## src/rtl/axil_pkg.sv

```systemverilog
// Shared AXI4-Lite response codes and channel widths for the register slave.
package axil_pkg;

    localparam int AXIL_PROT_W = 3;
    localparam int AXIL_RESP_W = 2;

    typedef enum logic [1:0] {
        OKAY   = 2'b00,
        EXOKAY = 2'b01,
        SLVERR = 2'b10,
        DECERR = 2'b11
    } axil_resp_e;

endpackage

```

## src/rtl/axil_hold_slot.sv

```systemverilog
// One-entry capture register for an AXI-Lite request channel.
// full_o/data_o also reflect a beat being accepted this cycle, so a commit can use it on the same edge.
module axil_hold_slot #(
    parameter int W = 8
) (
    input  logic         clk,
    input  logic         rst_n,
    input  logic         valid_i,
    input  logic         block_i,
    input  logic [W-1:0] data_i,
    input  logic         clear_i,
    output logic         ready_o,
    output logic         full_o,
    output logic [W-1:0] data_o
);

    logic         full_q, full_d;
    logic [W-1:0] data_q, data_d;
    logic         fire;

    assign ready_o = !full_q && !block_i;
    assign fire    = valid_i && ready_o;
    assign full_o  = full_q || fire;
    assign data_o  = full_q ? data_q : data_i;

    always_comb begin
        full_d = full_q;
        data_d = data_q;
        if (fire) begin
            full_d = 1'b1;
            data_d = data_i;
        end
        if (clear_i) begin
            full_d = 1'b0;
        end
    end

    always_ff @(posedge clk or negedge rst_n) begin
        if (!rst_n) begin
            full_q <= 1'b0;
            data_q <= '0;
        end else begin
            full_q <= full_d;
            data_q <= data_d;
        end
    end

endmodule

```

## src/rtl/axil_reg_slave.sv

```systemverilog
// AXI4-Lite register file slave with byte strobes, DECERR/SLVERR responses,
// per-register write pulses and hardware load ports.
module axil_reg_slave
    import axil_pkg::*;
#(
    parameter int                  AXI_DWIDTH = 32,
    parameter int                  AXI_AWIDTH = 12,
    parameter int                  NUM_REGS   = 16,
    parameter logic [NUM_REGS-1:0] RO_MASK    = '0
) (
    input  logic                           clk,
    input  logic                           rst_n,
    input  logic [AXI_AWIDTH-1:0]          AWADDR,
    input  logic                           AWVALID,
    input  logic [AXIL_PROT_W-1:0]         AWPROT,
    output logic                           AWREADY,
    input  logic [AXI_DWIDTH-1:0]          WDATA,
    input  logic [AXI_DWIDTH/8-1:0]        WSTRB,
    input  logic                           WVALID,
    output logic                           WREADY,
    output logic                           BVALID,
    output logic [AXIL_RESP_W-1:0]         BRESP,
    input  logic                           BREADY,
    input  logic [AXI_AWIDTH-1:0]          ARADDR,
    input  logic                           ARVALID,
    input  logic [AXIL_PROT_W-1:0]         ARPROT,
    output logic                           ARREADY,
    output logic [AXI_DWIDTH-1:0]          RDATA,
    output logic [AXIL_RESP_W-1:0]         RRESP,
    output logic                           RVALID,
    input  logic                           RREADY,
    output logic [NUM_REGS*AXI_DWIDTH-1:0] reg_q,
    output logic [NUM_REGS-1:0]            wr_pulse,
    input  logic [NUM_REGS-1:0]            hw_wr_en,
    input  logic [NUM_REGS*AXI_DWIDTH-1:0] hw_wr_data
);

    localparam int SW        = AXI_DWIDTH / 8;
    localparam int LANE_BITS = $clog2(SW);

    logic                  aw_have, w_have, commit;
    logic [AXI_AWIDTH-1:0] aw_addr, widx, ridx;
    logic [AXI_DWIDTH+SW-1:0] w_bus;
    logic                  w_mapped, w_ro, r_mapped, ar_fire;
    logic [NUM_REGS-1:0]   sw_we;
    logic [AXI_DWIDTH-1:0] rd_word;

    logic                  bvalid_q, bvalid_d;
    axil_resp_e            bresp_q, bresp_d;
    logic [NUM_REGS-1:0]   wr_pulse_q;
    logic                  rvalid_q, rvalid_d;
    axil_resp_e            rresp_q, rresp_d;
    logic [AXI_DWIDTH-1:0] rdata_q, rdata_d;

    logic unused_prot;
    assign unused_prot = ^{AWPROT, ARPROT};

    axil_hold_slot #(.W(AXI_AWIDTH)) u_aw_slot (
        .clk     (clk),
        .rst_n   (rst_n),
        .valid_i (AWVALID),
        .block_i (bvalid_q),
        .data_i  (AWADDR),
        .clear_i (commit),
        .ready_o (AWREADY),
        .full_o  (aw_have),
        .data_o  (aw_addr)
    );

    axil_hold_slot #(.W(AXI_DWIDTH + SW)) u_w_slot (
        .clk     (clk),
        .rst_n   (rst_n),
        .valid_i (WVALID),
        .block_i (bvalid_q),
        .data_i  ({WSTRB, WDATA}),
        .clear_i (commit),
        .ready_o (WREADY),
        .full_o  (w_have),
        .data_o  (w_bus)
    );

    assign commit   = aw_have && w_have;
    assign widx     = aw_addr >> LANE_BITS;
    assign w_mapped = widx < AXI_AWIDTH'(NUM_REGS);

    // RO registers never see a software enable, so a hardware load still lands on them
    always_comb begin
        w_ro  = 1'b0;
        sw_we = '0;
        for (int i = 0; i < NUM_REGS; i++) begin
            if (widx == AXI_AWIDTH'(i)) begin
                w_ro     = RO_MASK[i];
                sw_we[i] = commit && !RO_MASK[i];
            end
        end
    end

    always_comb begin
        bvalid_d = bvalid_q;
        bresp_d  = bresp_q;
        if (commit) begin
            bvalid_d = 1'b1;
            bresp_d  = !w_mapped ? DECERR : (w_ro ? SLVERR : OKAY);
        end else if (bvalid_q && BREADY) begin
            bvalid_d = 1'b0;
        end
    end

    assign ARREADY  = !rvalid_q || RREADY;
    assign ar_fire  = ARVALID && ARREADY;
    assign ridx     = ARADDR >> LANE_BITS;
    assign r_mapped = ridx < AXI_AWIDTH'(NUM_REGS);

    always_comb begin
        rd_word = '0;
        for (int i = 0; i < NUM_REGS; i++) begin
            if (ridx == AXI_AWIDTH'(i)) begin
                rd_word = reg_q[i*AXI_DWIDTH +: AXI_DWIDTH];
            end
        end
    end

    always_comb begin
        rvalid_d = rvalid_q;
        rresp_d  = rresp_q;
        rdata_d  = rdata_q;
        if (ar_fire) begin
            rvalid_d = 1'b1;
            rresp_d  = r_mapped ? OKAY : DECERR;
            rdata_d  = rd_word;
        end else if (RREADY) begin
            rvalid_d = 1'b0;
        end
    end

    always_ff @(posedge clk or negedge rst_n) begin
        if (!rst_n) begin
            bvalid_q   <= 1'b0;
            bresp_q    <= OKAY;
            wr_pulse_q <= '0;
            rvalid_q   <= 1'b0;
            rresp_q    <= OKAY;
            rdata_q    <= '0;
        end else begin
            bvalid_q   <= bvalid_d;
            bresp_q    <= bresp_d;
            wr_pulse_q <= sw_we;
            rvalid_q   <= rvalid_d;
            rresp_q    <= rresp_d;
            rdata_q    <= rdata_d;
        end
    end

    assign BVALID   = bvalid_q;
    assign BRESP    = bresp_q;
    assign wr_pulse = wr_pulse_q;
    assign RVALID   = rvalid_q;
    assign RRESP    = rresp_q;
    assign RDATA    = rdata_q;

    function automatic logic [AXI_DWIDTH-1:0] merge_bytes(
        input logic [AXI_DWIDTH-1:0] old_w,
        input logic [AXI_DWIDTH-1:0] new_w,
        input logic [SW-1:0]         strb
    );
        logic [AXI_DWIDTH-1:0] res;
        res = old_w;
        for (int j = 0; j < SW; j++) begin
            if (strb[j]) res[j*8 +: 8] = new_w[j*8 +: 8];
        end
        return res;
    endfunction

    for (genvar gi = 0; gi < NUM_REGS; gi++) begin : g_reg
        logic [AXI_DWIDTH-1:0] r_q;

        // Software beats hardware when both hit the same register on one edge
        always_ff @(posedge clk or negedge rst_n) begin
            if (!rst_n) begin
                r_q <= '0;
            end else if (sw_we[gi]) begin
                r_q <= merge_bytes(r_q, w_bus[AXI_DWIDTH-1:0], w_bus[AXI_DWIDTH +: SW]);
            end else if (hw_wr_en[gi]) begin
                r_q <= hw_wr_data[gi*AXI_DWIDTH +: AXI_DWIDTH];
            end
        end

        assign reg_q[gi*AXI_DWIDTH +: AXI_DWIDTH] = r_q;
    end

endmodule
```

## config.mk

```make
export PLATFORM = asap7
export DESIGN_NAME = axil_reg_slave
export DESIGN_NICKNAME = d
export VERILOG_FILES = /design/src/rtl/axil_pkg.sv /design/src/rtl/axil_hold_slot.sv /design/src/rtl/axil_reg_slave.sv
export SDC_FILE = /design/constraint.sdc
export NUM_CORES = 1
export LEC_CHECK = 0
export ABC_AREA = 1
export BUFFER_PORTS_ARGS = -buffer_cell BUFx2_ASAP7_75t_R
export CORE_AREA = 1 1 38.8 39
export CORNER = BC
export DETAILED_ROUTE_END_ITERATION = 8
export DIE_AREA = 0 0 39.8 40
export GPL_ROUTABILITY_DRIVEN = 0
export GPL_TIMING_DRIVEN = 0
export PLACE_DENSITY = 0.66
export SETUP_SLACK_MARGIN = 10.0
export SLEW_MARGIN = 20
export SYNTH_ARGS = -nofsm -noshare
export SYNTH_HDL_FRONTEND = slang
export SYNTH_SLANG_ARGS = --single-unit
```

## constraint.sdc

```tcl
# times in ps, capacitances in fF
create_clock -name clk -period 670 [get_ports clk]
set_input_delay 0 -clock clk [delete_from_list [all_inputs] [get_ports clk]]
set_output_delay 0 -clock clk [all_outputs]
set_load 1 [all_outputs]
```

Word-level counts from Yosys, hierarchy flattened:

Cells that the tools add are included.

* output and inout port bits: 569
* register bits: 616
* input bits: 601
* word-level logic and storage cells: 350

* reductions and logical operators: 100
* equality and inequality tests: 94
* order comparisons: 2
* multiplexer cells: 80

Operators with widths (number)
* 32-bit two-way mux: 48
* 10-bit by 4-bit == test with 1-bit output, second input constant: 16
* 2-bit by 1-bit != test with 1-bit output, second input constant: 64
* 2-bit AND reduction: 64
* 10-bit by 3-bit == test with 1-bit output, second input constant: 8
* 10-bit by 2-bit == test with 1-bit output, second input constant: 4
* 2-bit nonzero test: 20
* 36-bit two-way mux: 1
* 8-bit two-way mux: 4
* 12-bit zero test: 2
* 1-bit two-way mux: 24
* 10-bit by 1-bit == test with 1-bit output, second input constant: 2
* 10-bit by 5-bit less-than comparator with 1-bit output, second input constant: 2
* 12-bit two-way mux: 1
* 1-bit logical AND: 7
* 1-bit zero test: 4
* 2-bit two-way mux: 2
* 1-bit logical OR: 3

Logic depth before layout (Yosys ltp):

Gate-level depths: netlist (run 1).

* word-level depth: 17
* mapped depth: 16
* mapped depth without buffers: 12

By module:

A second synthesis (run 1) with hierarchy kept.

* cell total of the unflattened synthesis: 4888
* area total of the unflattened synthesis: 601.367 sq um

Modules (own cells, without submodules)
* axil_reg_slave: times used 1, cells an instance 4503, area each 549.666 sq um
* axil_hold_slot (u_w_slot): times used 1, cells an instance 283, area each 37.893 sq um
* axil_hold_slot (u_aw_slot): times used 1, cells an instance 102, area each 13.807 sq um

Least setup slack after synthesis (run 1):

No wires, ideal clock.

* path type: register to register
* start point: register bvalid_q, in the netlist BVALID
* end point: register g_reg[2].r_q[13]
* cell stages (with the launch flop): 14
* setup slack: 375.2 ps
* setup time: 14.7 ps
* period minus slack after synthesis: 294.8 ps
* arrival: 280.1 ps
* path through: DFFASRHQNx1 AND3x1 BUFx6f INVx2 AO21x1 BUFx6f OR3x2 BUFx3 OA21x2 AO21x1 BUFx3 BUFx3 NAND2x1 OA21x2

* cells in the longest elaborated chain, start to end: 8

Ends and longest elaborated chain
* start: declaration: RTL line axil_reg_slave.sv:48 `logic bvalid_q, bvalid_d;`
* start signal: assignment: RTL line axil_reg_slave.sv:145 `bvalid_q <= bvalid_d;`
* 1-bit zero test *: RTL line axil_hold_slot.sv:21 `assign ready_o = !full_q && !block_i;`
* 1-bit logical AND: RTL line axil_hold_slot.sv:21
* 1-bit logical AND: RTL line axil_hold_slot.sv:22 `assign fire = valid_i && ready_o;`
* 1-bit logical OR: RTL line axil_hold_slot.sv:23 `assign full_o = full_q || fire;`
* 1-bit logical AND *: RTL line axil_reg_slave.sv:82 `assign commit = aw_have && w_have;`
* 1-bit two-way mux *: RTL line axil_reg_slave.sv:91 `if (widx == AXI_AWIDTH'(i)) begin`
* 2-bit by 1-bit != test with 1-bit output (no line) / 2-bit nonzero test (equally long branches)
* 2-bit AND reduction (no line)
* end signal: assignment: RTL line axil_reg_slave.sv:182 `r_q <= merge_bytes(r_q, w_bus[AXI_DWIDTH-1:0], w_bus[AXI_DWIDTH +: SW]);`
* end signal: assignment: RTL line axil_reg_slave.sv:184 `r_q <= hw_wr_data[gi*AXI_DWIDTH +: AXI_DWIDTH];`
* end: declaration: RTL line axil_reg_slave.sv:175 `logic [AXI_DWIDTH-1:0] r_q;`

Mark *: on every way between the ends. The rest lies on a longest branch, timed or not.
A chain may end at the register's enable or synchronous reset.

Worst setup path in the final report (run 1):

* start point: register bvalid_q, in the netlist BVALID
* end point: register g_reg[10].r_q[27]

* cells in the longest elaborated chain, start to end: 8

Ends and longest elaborated chain (RTL line)
* 1-bit zero test *: axil_hold_slot.sv:21
* 1-bit logical AND: axil_hold_slot.sv:21
* 1-bit logical AND: axil_hold_slot.sv:22
* 1-bit logical OR: axil_hold_slot.sv:23
* 1-bit logical AND *: axil_reg_slave.sv:82
* 1-bit two-way mux *: axil_reg_slave.sv:91
* 2-bit by 1-bit != test with 1-bit output (no line) / 2-bit nonzero test (equally long branches)
* 2-bit AND reduction (no line)
* end signal: assignment: axil_reg_slave.sv:182
* end signal: assignment: axil_reg_slave.sv:184
* end: declaration: axil_reg_slave.sv:175

Marks and branches as above.

==> results of run 1 <==
power groups by stage:
stage / clock network [mW] / logic, mW / registers, mW
global route: 1.14 / 2.37 / 1.49
detailed placement: 0 / 1.77 / 1.50
global placement: 0 / 1.75 / 1.54
floorplan: 0 / 1.10 / 1.48
finish: 1.12 / 2.34 / 1.49
CTS: 1.10 / 2.04 / 1.48
how the worst max path moves through the flow:
stage | start | end | slack [ps] | depth (start not counted)
floorplan | BVALID$_DFFE_PN0P_ | g_reg[2].r_q[13]$_DFFE_PN0P_ | 375 | 13
global route | BVALID$_DFFE_PN0P_ | g_reg[10].r_q[27]$_DFFE_PN0P_ | 226 | 17
CTS | BVALID$_DFFE_PN0P_ | g_reg[10].r_q[16]$_DFFE_PN0P_ | 264 | 15
global placement | rst_n | BRESP[0]$_DFFE_PN0P_ | -219 | 1
finish | BVALID$_DFFE_PN0P_ | g_reg[10].r_q[27]$_DFFE_PN0P_ | 236 | 17
detailed placement | BVALID$_DFFE_PN0P_ | g_reg[5].r_q[6]$_DFFE_PN0P_ | 300 | 13
critical path: stages, from the launching register on:
cell,delay (ps)
DFFASRHQNx1,60
AND3x1,23
BUFx2,14
BUFx6f,15
BUFx2,17
INVx2,6
AO21x1,16
BUFx6f,16
OR3x2,36
BUFx3,30
BUFx2,39
BUFx2,38
OA21x2,25
BUFx2,14
AO21x1,17
BUFx2,15
AO21x1,14
BUFx2,14
synthesized netlist by cell type, types with 10 or more instances:
cell         number
AO21x1         1097
NOR2x1          708
DFFASRHQNx1     612
INVx1           611
OA21x2          491
BUFx2           297
NAND2x1         237
AND3x1          143
AOI21x1         107
NOR3x1           88
BUFx3            86
AO21x2           79
OAI21x1          66
AND2x2           51
NAND3x1          47
BUFx6f           35
OA211x2          32
AND2x4           10
metrics by stage:
step | instances | setup TNS [ps] | util | area [um2]
2_1_floorplan | 5447 | 0 | - | 625
3_3_place_gp | 6957 | -85838 | 0.504 | 720
3_5_place_dp | 6965 | 0 | 0.506 | 722
4_1_cts | 8435 | 0 | 0.588 | 839
5_1_grt | 9858 | 0 | 0.661 | 943
6_report | 9858 | 0 | 0.661 | 943
cell usage in the layout, fill, tap and decap left out, types with 86 or more instances in the layout:
master	synthesis	final
AND3x1	143	143
AO21x1	1097	1097
AOI21x1	107	107
BUFx2	297	4292
BUFx3	86	86
DFFASRHQNx1	612	612
INVx1	611	611
NAND2x1	237	237
NOR2x1	708	708
NOR3x1	88	88
OA21x2	491	491
TIEHIx1	1	612
state kept, by name, summed over array words and instances (netlist names):
signal,flops
u_w_slot.full_q,1
u_aw_slot.full_q,1
BVALID,1
BRESP,1
g.r_q,512
wr_pulse,16
RDATA,32
u_aw_slot.data_q,10
RRESP,1
u_w_slot.data_q,36
RVALID,1
area by class of cell:
type / count / share of cell area
Tie cell: 612 / 0.0284
Inverter: 622 / 0.0292
Timing Repair Buffer: 3999 / 0.312
Clock buffer: 53 / 0.0144
Tap cell: 351 / 0.0108
Clock inverter: 8 / 0.000788
Sequential cell: 612 / 0.246
Buffer: 420 / 0.0366
Multi-Input combinational cell: 3181 / 0.322
routing by layer:
layer,vias up,track usage,part of all wire
M1,24384,-,-
M2,37686,0.485,0.29
M3,9101,0.392,0.45
M4,1304,0.122,0.21
M5,50,0.0598,0.050
M6,4,0,0.0011
M7,-,0,0.00022
logic make-up (layout without fill, tap and decap cells):
group                  count (synthesis)  count (layout)  synth area share
other                                  1             612         0.0000731
buffers and inverters               1042            5102             0.104
DFF                                  612             612             0.388
AOI/OAI and AO/OA                   1882            1882             0.300
and+or+nand+nor                     1299            1299             0.208
repair_timing:
item                                     CTS  global route
hold buffers                            1409          1422
endpoints found under the hold margin    813           419
endpoints found under the setup margin     0             0
==> out/results.ini, run 1 <==
[status]
status=completed

[global_route]
grt_max_degree=103
grt_overflow=0
grt_pass1_vias=55064
grt_use_total=0.213
grt_pass1_wl_um=39200

[pwr]
power.leakage_nw=489
power_density_nw_per_um2=5240
seq_power_share=0.301
finalPower_mw=4.94
switching_power_mw=2.03
swShare=0.410
irDropWorstVdd_mv=3.54
p_int_mw=2.92
share_clk_of_total_power=0.226
combinationalPowerShare=0.473

[critical_path]
r2r_slack_ps=236
r2r-end=g_reg[10].r_q[27]$_DFFE_PN0P_
reg2reg_depth=17
worstSetupStartpointType=flop
cp_data_arrival_time_ps=505
reg2reg_from=BVALID$_DFFE_PN0P_
critical_path.endpoint_type=flop
criticalPathCategory=flop to flop
cp_max_fo=10
cp_data_required_time_ps=740

[placed_design]
port_buffers=1159
place_ws_ps=300
dp_hpwl_um=23900

[cts]
clk_latency_ps=79
htree_num_levels=2
cts_root_buf=BUFx8
post_cts_resized=0
cts.sinks=612
cts_tree=done
cts_buffer_depth=3
post-cts-setup-buffer-count=0
cts_buffers=36
clk_pin_slew_ps=15

[die]
die_h_um=40
fp.dieW_um=39.8
core_um2=1430
ios=1170
rows=140
start_util=0.419
fp.dieArea_um2=1590

[route]
wl_m4_um=6650
drt-pass1-iter-count=4
dr_wl_m3_um=13900
drc=0
finalWirelength_um=31200
routedWlPerCell_um=3.17
drtIter0Drc=1655
vias=72529
wl_m2_um=9080
ant_nets=0
viasPerCell=7.36

[final_layout]
num-fill-cells=7167
regArea_um2=232
drive_gt1_frac=0.543
area_growth_pct=57.7
n_antenna_cell=0
multi_input_area_um2=304
layout.nets=10085

[min_path]
hold_end=g_reg[0].r_q[15]$_DFFE_PN0P_
whs_path_depth=7
hp-class=input port to flop
hp-start=hw_wr_data[15]

[sta]
tightest_slew_ps=268
skew_ps=10.3
finalMaxSlewViolations=0
slew_headroom=0.164
fin_ws_ps=236
fin_crit_sh=0.648
hold_viol=0
fin_crit_ps=434
hold_ws_ps=0.531
max_freq_ghz=2.30
grt_setup_unrepaired=no
setup_viol=0

[yosys]
synth_ff_type=DFFASRHQNx1
ys_ff_latch=612
syn-instance-count=4836
syn_avg_cell_area_um2=0.124
ys_warn_count=1
ys_types=35
synth_top_area_frac=0.388
synth-async-reset-ratio=1.00
synth_top_area_cell=DFFASRHQNx1
synth_area_leaders=DFFASRHQNx1 39%, AO21x1 16%, NOR2x1 10%
syn_area_um2=598
ys_seq_area_frac=0.388

[run]
max_cap_viol_count=0

Note: power is estimated with default switching activity, not from simulation.
==> run 2, diff against run 1 <==
--- a/config.mk
+++ b/config.mk
@@ -7,13 +7,12 @@
 export LEC_CHECK = 0
 export ABC_AREA = 1
 export BUFFER_PORTS_ARGS = -buffer_cell BUFx2_ASAP7_75t_R
-export CORE_AREA = 1 1 38.8 39
+export CORE_AREA = 1 1 39.4 39.6
 export CORNER = BC
 export DETAILED_ROUTE_END_ITERATION = 8
-export DIE_AREA = 0 0 39.8 40
+export DIE_AREA = 0 0 40.4 40.6
 export GPL_ROUTABILITY_DRIVEN = 0
 export GPL_TIMING_DRIVEN = 0
-export PLACE_DENSITY = 0.66
 export SETUP_SLACK_MARGIN = 10.0
 export SLEW_MARGIN = 20
 export SYNTH_ARGS = -nofsm -noshare
==> constraint.sdc (replaced) <==
# times in ps, capacitances in fF
create_clock -name clk -period 450 [get_ports clk]
set_input_delay 0 -clock clk [delete_from_list [all_inputs] [get_ports clk]]
set_output_delay 0 -clock clk [all_outputs]
set_load 1 [all_outputs]
==> out/results.ini, run 2 (synthesis gave the netlist of run 1 again) <==
[final_layout]
area_growth_pct=57.9  ; about the same
n_antenna_cell=0  ; unchanged
layout.nets=10087  ; +0.020%
final_cell_mix=4291 x BUFx2, 1097 x AO21x1, 708 x NOR2x1, 612 x DFFASRHQNx1, 612 x TIEHIx1
drive_gt1_frac=0.543  ; about the same
final_area_um2=944  ; about the same
final_common_cell=BUFx2
num-fill-cells=8411  ; +17%
largest_register_ffs=512  ; unchanged
largest_register=g.r_q

[cts]
cts_buffer_depth=3  ; unchanged
post-cts-setup-buffer-count=0  ; unchanged
htree_num_levels=2  ; unchanged
cts_buffers=37  ; +2.8%
cts_root_buf=BUFx8
clk_latency_ps=77  ; -2 ps
clk_pin_slew_ps=20  ; +5 ps
post_cts_resized=0  ; unchanged
cts_tree=done
cts.sinks=612  ; unchanged

[critical_path]
cp_max_fo=10  ; unchanged
cp_data_arrival_time_ps=478  ; -26 ps
criticalPathCategory=flop to flop
startpoint=BVALID$_DFFE_PN0P_
r2r_slack_ps=41  ; -195 ps
worstSetupStartpointType=flop
setup.worst_path.end=g_reg[14].r_q[6]$_DFFE_PN0P_
critical_path.endpoint_type=flop
cp_data_required_time_ps=519  ; -221 ps
r2r-end=g_reg[14].r_q[6]$_DFFE_PN0P_
reg2reg_depth=15  ; -2
reg2reg_from=BVALID$_DFFE_PN0P_

[pwr]
p_int_mw=4.39  ; +51%
irDropWorstVdd_mv=3.88  ; +9.5%
power_density_nw_per_um2=7820  ; +49%
switching_power_mw=3.00  ; +48%
combinationalPowerShare=0.467  ; -0.006
share_clk_of_total_power=0.233  ; +0.007
power.leakage_nw=489  ; +0.11%
swShare=0.406  ; -0.00450
seq_power_share=0.300  ; about the same

[route]
routedWlPerCell_um=3.16  ; -0.27%
vias=71563  ; -1.3%
ant_nets=0  ; unchanged
drc=0  ; unchanged
drtIter0Drc=1425  ; -14%
finalWirelength_um=31200  ; -0.17%
viasPerCell=7.25  ; -1.4%
drt-pass1-iter-count=8  ; +4

[sta]
tightest_slew_ps=263  ; -4.25 ps
fin_crit_ps=409  ; -25.0 ps
max_freq_ghz=2.44  ; +6.1%
setup_tns_ps=0  ; unchanged
hold_viol=0  ; unchanged
slew_headroom=0.177  ; +0.0133
setup_viol=0  ; unchanged
hold_ws_ps=0.998  ; +0.466 ps
finalMaxSlewViolations=0  ; unchanged
skew_ps=9.54  ; -0.743 ps
fin_crit_sh=0.910  ; +0.261
grt_setup_unrepaired=no

[die]
start_util=0.407  ; -0.0123
rows=142  ; +1.4%
ios=1170  ; unchanged
core_um2=1470  ; +3.0%
fp.dieW_um=40.4  ; +1.5%
die_h_um=40.6  ; +1.5%
fp.dieArea_um2=1640  ; +3.0%

[placed_design]
port_buffers=1159  ; unchanged
placed_area_um2=722  ; about the same
dp_hpwl_um=24400  ; +2.1%

[global_route]
grt_pass1_wl_um=39300  ; +0.24%
grt_max_degree=94  ; -8.7%
grt_overflow=0  ; unchanged
grt_pass1_vias=54342  ; -1.3%
grt_use_total=0.209  ; -0.00373

[min_path]
hp-class=input port to flop
hp-start=hw_wr_data[138]

[run]
max_cap_viol_count=0  ; unchanged

[status]
status=completed

==> run 2: cell types whose count changed in the layout (fill, tap and decap cells not counted), sizes merged <==
cell / before / now
CKINVDC: 0 / 1
INV: 630 / 633
BUF: 4472 / 4473
==> run 2: how the worst min path moves through the flow <==
stage                                                 end  slack [ps]  cells past startpoint
after global routing         g_reg[4].r_q[10]$_DFFE_PN0P_          -2                      7
final                        g_reg[4].r_q[10]$_DFFE_PN0P_           1                      7
after global placement                 BVALID$_DFFE_PN0P_           8                      2
after detailed placement  u_aw_slot.data_q[7]$_DFFE_PN0P_           5                      1
after CTS                              RVALID$_DFFE_PN0P_         -56                      4
after floorplan                      BRESP[0]$_DFFE_PN0P_         -17                      0
==> run 2: layout make-up <==
class                           instances  area (um2)  area share
Tap cell                              356        10.4      0.0110
Inverter                              622        27.5      0.0291
Timing Repair Buffer                 4000         294       0.311
Sequential cell                       612         232       0.246
Clock inverter                         12        1.18     0.00125
Buffer                                420        34.5      0.0365
Multi-Input combinational cell       3181         304       0.322
Clock buffer                           53        14.2      0.0151
Tie cell                              612        26.8      0.0283
==> run 2: worst max-delay path: stages, from the launching register on <==
cell and delay [ps]:
DFFASRHQNx1 58, AND3x1 26, BUFx6f 17, INVx2 7
AO21x1 16, BUFx6f 16, OR3x2 39, BUFx3 31
BUFx2 34, BUFx2 37, OA21x2 27, BUFx2 14
AO21x1 15, BUFx2 13, AO21x1 14, BUFx2 14
==> run 2: per-stage QoR <==
stage	utilization	instances	total power [mW]	setup slack, ps
final	0.642	9868	7.39	40.7
after detailed placement	0.491	6969	4.86	80.9
after floorplan	-	5447	3.84	155
after global routing	0.642	9868	7.50	22.1
after CTS	0.572	8445	6.94	38.5
after global placement	0.490	6962	4.90	-492
==> run 2: layer usage <==
metal / wire length [um] / vias up / global-route usage
M1: - / 24391 / -
M2: 9420 / 37803 / 0.464
M3: 14000 / 8021 / 0.387
M4: 5840 / 1294 / 0.112
M5: 1840 / 46 / 0.0761
M6: 52 / 8 / 0
M7: 6 / - / 0
==> run 2: power groups by stage <==
stage / clock network, mW / logic (mW) / registers (mW)
after global placement: 0 / 2.60 / 2.30
after floorplan: 0 / 1.64 / 2.20
after global routing: 1.77 / 3.51 / 2.22
after CTS: 1.71 / 3.02 / 2.21
after detailed placement: 0 / 2.62 / 2.24
final: 1.72 / 3.45 / 2.22
==> run 2: timing repair <==
action | CTS | global route
hold endpoints to repair | 897 | 451
hold buffers | 1411 | 1422
setup endpoints to repair | 0 | 0
==> run 3, diff against run 2 <==
--- a/config.mk
+++ b/config.mk
@@ -7,12 +7,13 @@
 export LEC_CHECK = 0
 export ABC_AREA = 1
 export BUFFER_PORTS_ARGS = -buffer_cell BUFx2_ASAP7_75t_R
-export CORE_AREA = 1 1 39.4 39.6
+export CORE_AREA = 1 1 38.6 38.8
 export CORNER = BC
 export DETAILED_ROUTE_END_ITERATION = 8
-export DIE_AREA = 0 0 40.4 40.6
+export DIE_AREA = 0 0 39.6 39.8
 export GPL_ROUTABILITY_DRIVEN = 0
 export GPL_TIMING_DRIVEN = 0
+export PLACE_DENSITY = 0.67
 export SETUP_SLACK_MARGIN = 10.0
 export SLEW_MARGIN = 20
 export SYNTH_ARGS = -nofsm -noshare
==> out/results.ini, run 3 (synthesis gave the netlist of run 1 again) <==
[final_layout]
final_common_cell=BUFx2
final_cell_mix=4311 x BUFx2, 1097 x AO21x1, 708 x NOR2x1, 612 x DFFASRHQNx1, 612 x TIEHIx1
largest_register=g.r_q
n_antenna_cell=0  ; unchanged
layout.nets=10106  ; +0.19%
area_growth_pct=58.2
largest_register_ffs=512  ; unchanged
drive_gt1_frac=0.544  ; +0.00105

[min_path]
whs_path_depth=7  ; unchanged
hp-start=hw_wr_data[273]
hold_end=g_reg[8].r_q[17]$_DFFE_PN0P_
hp-class=input port to flop

[die]
rows=139  ; -2.1%
fp.dieW_um=39.6  ; -2.0%
fp.dieArea_um2=1580  ; -3.9%
start_util=0.425  ; +0.0178
ios=1170  ; unchanged
core_um2=1410  ; -4.2%
die_h_um=39.8  ; -2.0%

[cts]
cts_buffer_depth=3  ; unchanged
post-cts-setup-buffer-count=0  ; unchanged
cts.sinks=612  ; unchanged
cts_buffers=37  ; unchanged
cts_tree=done
post_cts_resized=0  ; unchanged
postCtsHoldBufs=1407  ; -0.28%
cts_root_buf=BUFx8
clk_pin_slew_ps=14  ; -5 ps
clk_latency_ps=81  ; +4 ps
htree_num_levels=2  ; unchanged

[sta]
finalMaxSlewViolations=0  ; unchanged
skew_ps=11.2  ; +1.61 ps
slew_headroom=0.0903  ; -0.0870
fin_crit_sh=0.974  ; +0.0645
hold_viol=0  ; unchanged
fin_ws_ps=11.7  ; -29.0 ps
tightest_slew_ps=291  ; +27.8 ps
fin_crit_ps=438  ; +29.0 ps
max_freq_ghz=2.28  ; -6.6%
setup_viol=0  ; unchanged

[critical_path]
critical_path.endpoint_type=flop
reg2reg_from=BVALID$_DFFE_PN0P_
cp_data_required_time_ps=520  ; about the same
worstSetupStartpointType=flop
criticalPathCategory=flop to flop
cp_data_arrival_time_ps=508  ; +30 ps
reg2reg_depth=17  ; +2
r2r-end=g_reg[10].r_q[26]$_DFFE_PN0P_
r2r_slack_ps=12  ; -29 ps
cp_max_fo=10  ; unchanged

[route]
finalWirelength_um=32000  ; +2.8%
vias=73244  ; +2.3%
wl_m2_um=8780  ; -6.8%
ant_nets=0  ; unchanged
drc=0  ; unchanged
routedWlPerCell_um=3.24  ; +2.6%
viasPerCell=7.41  ; +2.2%
top_layer=M7
wl_m4_um=7010  ; +20%
dr_wl_m3_um=14100  ; +0.87%
drt-pass1-iter-count=4  ; -4
drtIter0Drc=1926  ; +35%

[placed_design]
dp_hpwl_um=24000  ; -1.4%
place_ws_ps=73.1  ; -7.78 ps
port_buffers=1159  ; unchanged

[run]
max_cap_viol_count=0  ; unchanged

[global_route]
grt_use_total=0.218  ; +0.00881
grt_max_degree=90  ; -4.3%
grt_pass1_wl_um=39500  ; +0.53%
grt_pass1_vias=55743  ; +2.6%
grt_overflow=0  ; unchanged

[pwr]
power.leakage_nw=490  ; +0.23%
p_int_mw=4.39  ; about the same
combinationalPowerShare=0.472  ; +0.005
switching_power_mw=3.10  ; +3.6%
seq_power_share=0.296  ; -0.004
swShare=0.414  ; +0.00876
irDropWorstVdd_mv=4.98  ; +28%
finalPower_mw=7.49  ; +1.4%
share_clk_of_total_power=0.232  ; about the same
power_density_nw_per_um2=7920  ; +1.2%

[status]
status=completed

-- run 3: routing by layer --
metal,global-route usage,vias up
M6,0.000620,9
M7,0,-
M5,0.0738,94
M3,0.401,9539
M2,0.473,37653
M4,0.135,1517
M1,-,24432
-- run 3: worst max-delay path by stage --
stage                             from                            end  slack (ps)  cells past startpoint
finish              BVALID$_DFFE_PN0P_  g_reg[10].r_q[26]$_DFFE_PN0P_          12                     17
CTS                 BVALID$_DFFE_PN0P_  g_reg[10].r_q[27]$_DFFE_PN0P_          50                     15
detailed placement  BVALID$_DFFE_PN0P_    g_reg[5].r_q[6]$_DFFE_PN0P_          73                     13
floorplan           BVALID$_DFFE_PN0P_   g_reg[2].r_q[13]$_DFFE_PN0P_         155                     13
global route        BVALID$_DFFE_PN0P_  g_reg[10].r_q[28]$_DFFE_PN0P_          -2                     17
global placement                 rst_n  g_reg[15].r_q[29]$_DFFE_PN0P_        -433                      1
-- run 3: worst max-delay path, stage by stage (launching register included) --
cell and delay, ps:
DFFASRHQNx1 61, AND3x1 23, BUFx2 14, BUFx6f 15, BUFx2 16, INVx2 6, AO21x1 17, BUFx6f 17
OR3x2 39, BUFx3 29, BUFx2 37, BUFx2 40, OA21x2 25, BUFx2 13, AO21x1 15, BUFx2 13
AO21x1 14, BUFx2 14
-- run 3: final cells by class --
class,instances,area [um2]
Inverter,622,27.5
Multi-Input combinational cell,3181,304
Fill cell,6926,462
Clock buffer,53,14.0
Sequential cell,612,232
Timing Repair Buffer,4019,295
Tap cell,348,10.1
Clock inverter,15,2.25
Tie cell,612,26.8
Buffer,420,34.5
-- run 3: metrics by stage --
stage	utilization	area, um2	TNS (ps)	std cells	hold slack (ps)
after floorplan	-	625	0	5447	-16.9
after global placement	0.511	719	-212143	6954	7.57
after detailed placement	0.512	722	0	6961	6.91
after CTS	0.597	841	0	8436	-58.1
after global routing	0.672	946	-5.31	9882	-0.465
final	0.672	946	0	9882	1.22
-- run 3: power groups by stage --
stage	Clock, mW	Combinational (mW)	Sequential (mW)
5_1_grt	1.76	3.58	2.23
4_1_cts	1.70	3.05	2.20
2_1_floorplan	0	1.64	2.20
6_report	1.74	3.54	2.22
3_3_place_gp	0	2.63	2.29
3_5_place_dp	0	2.65	2.24
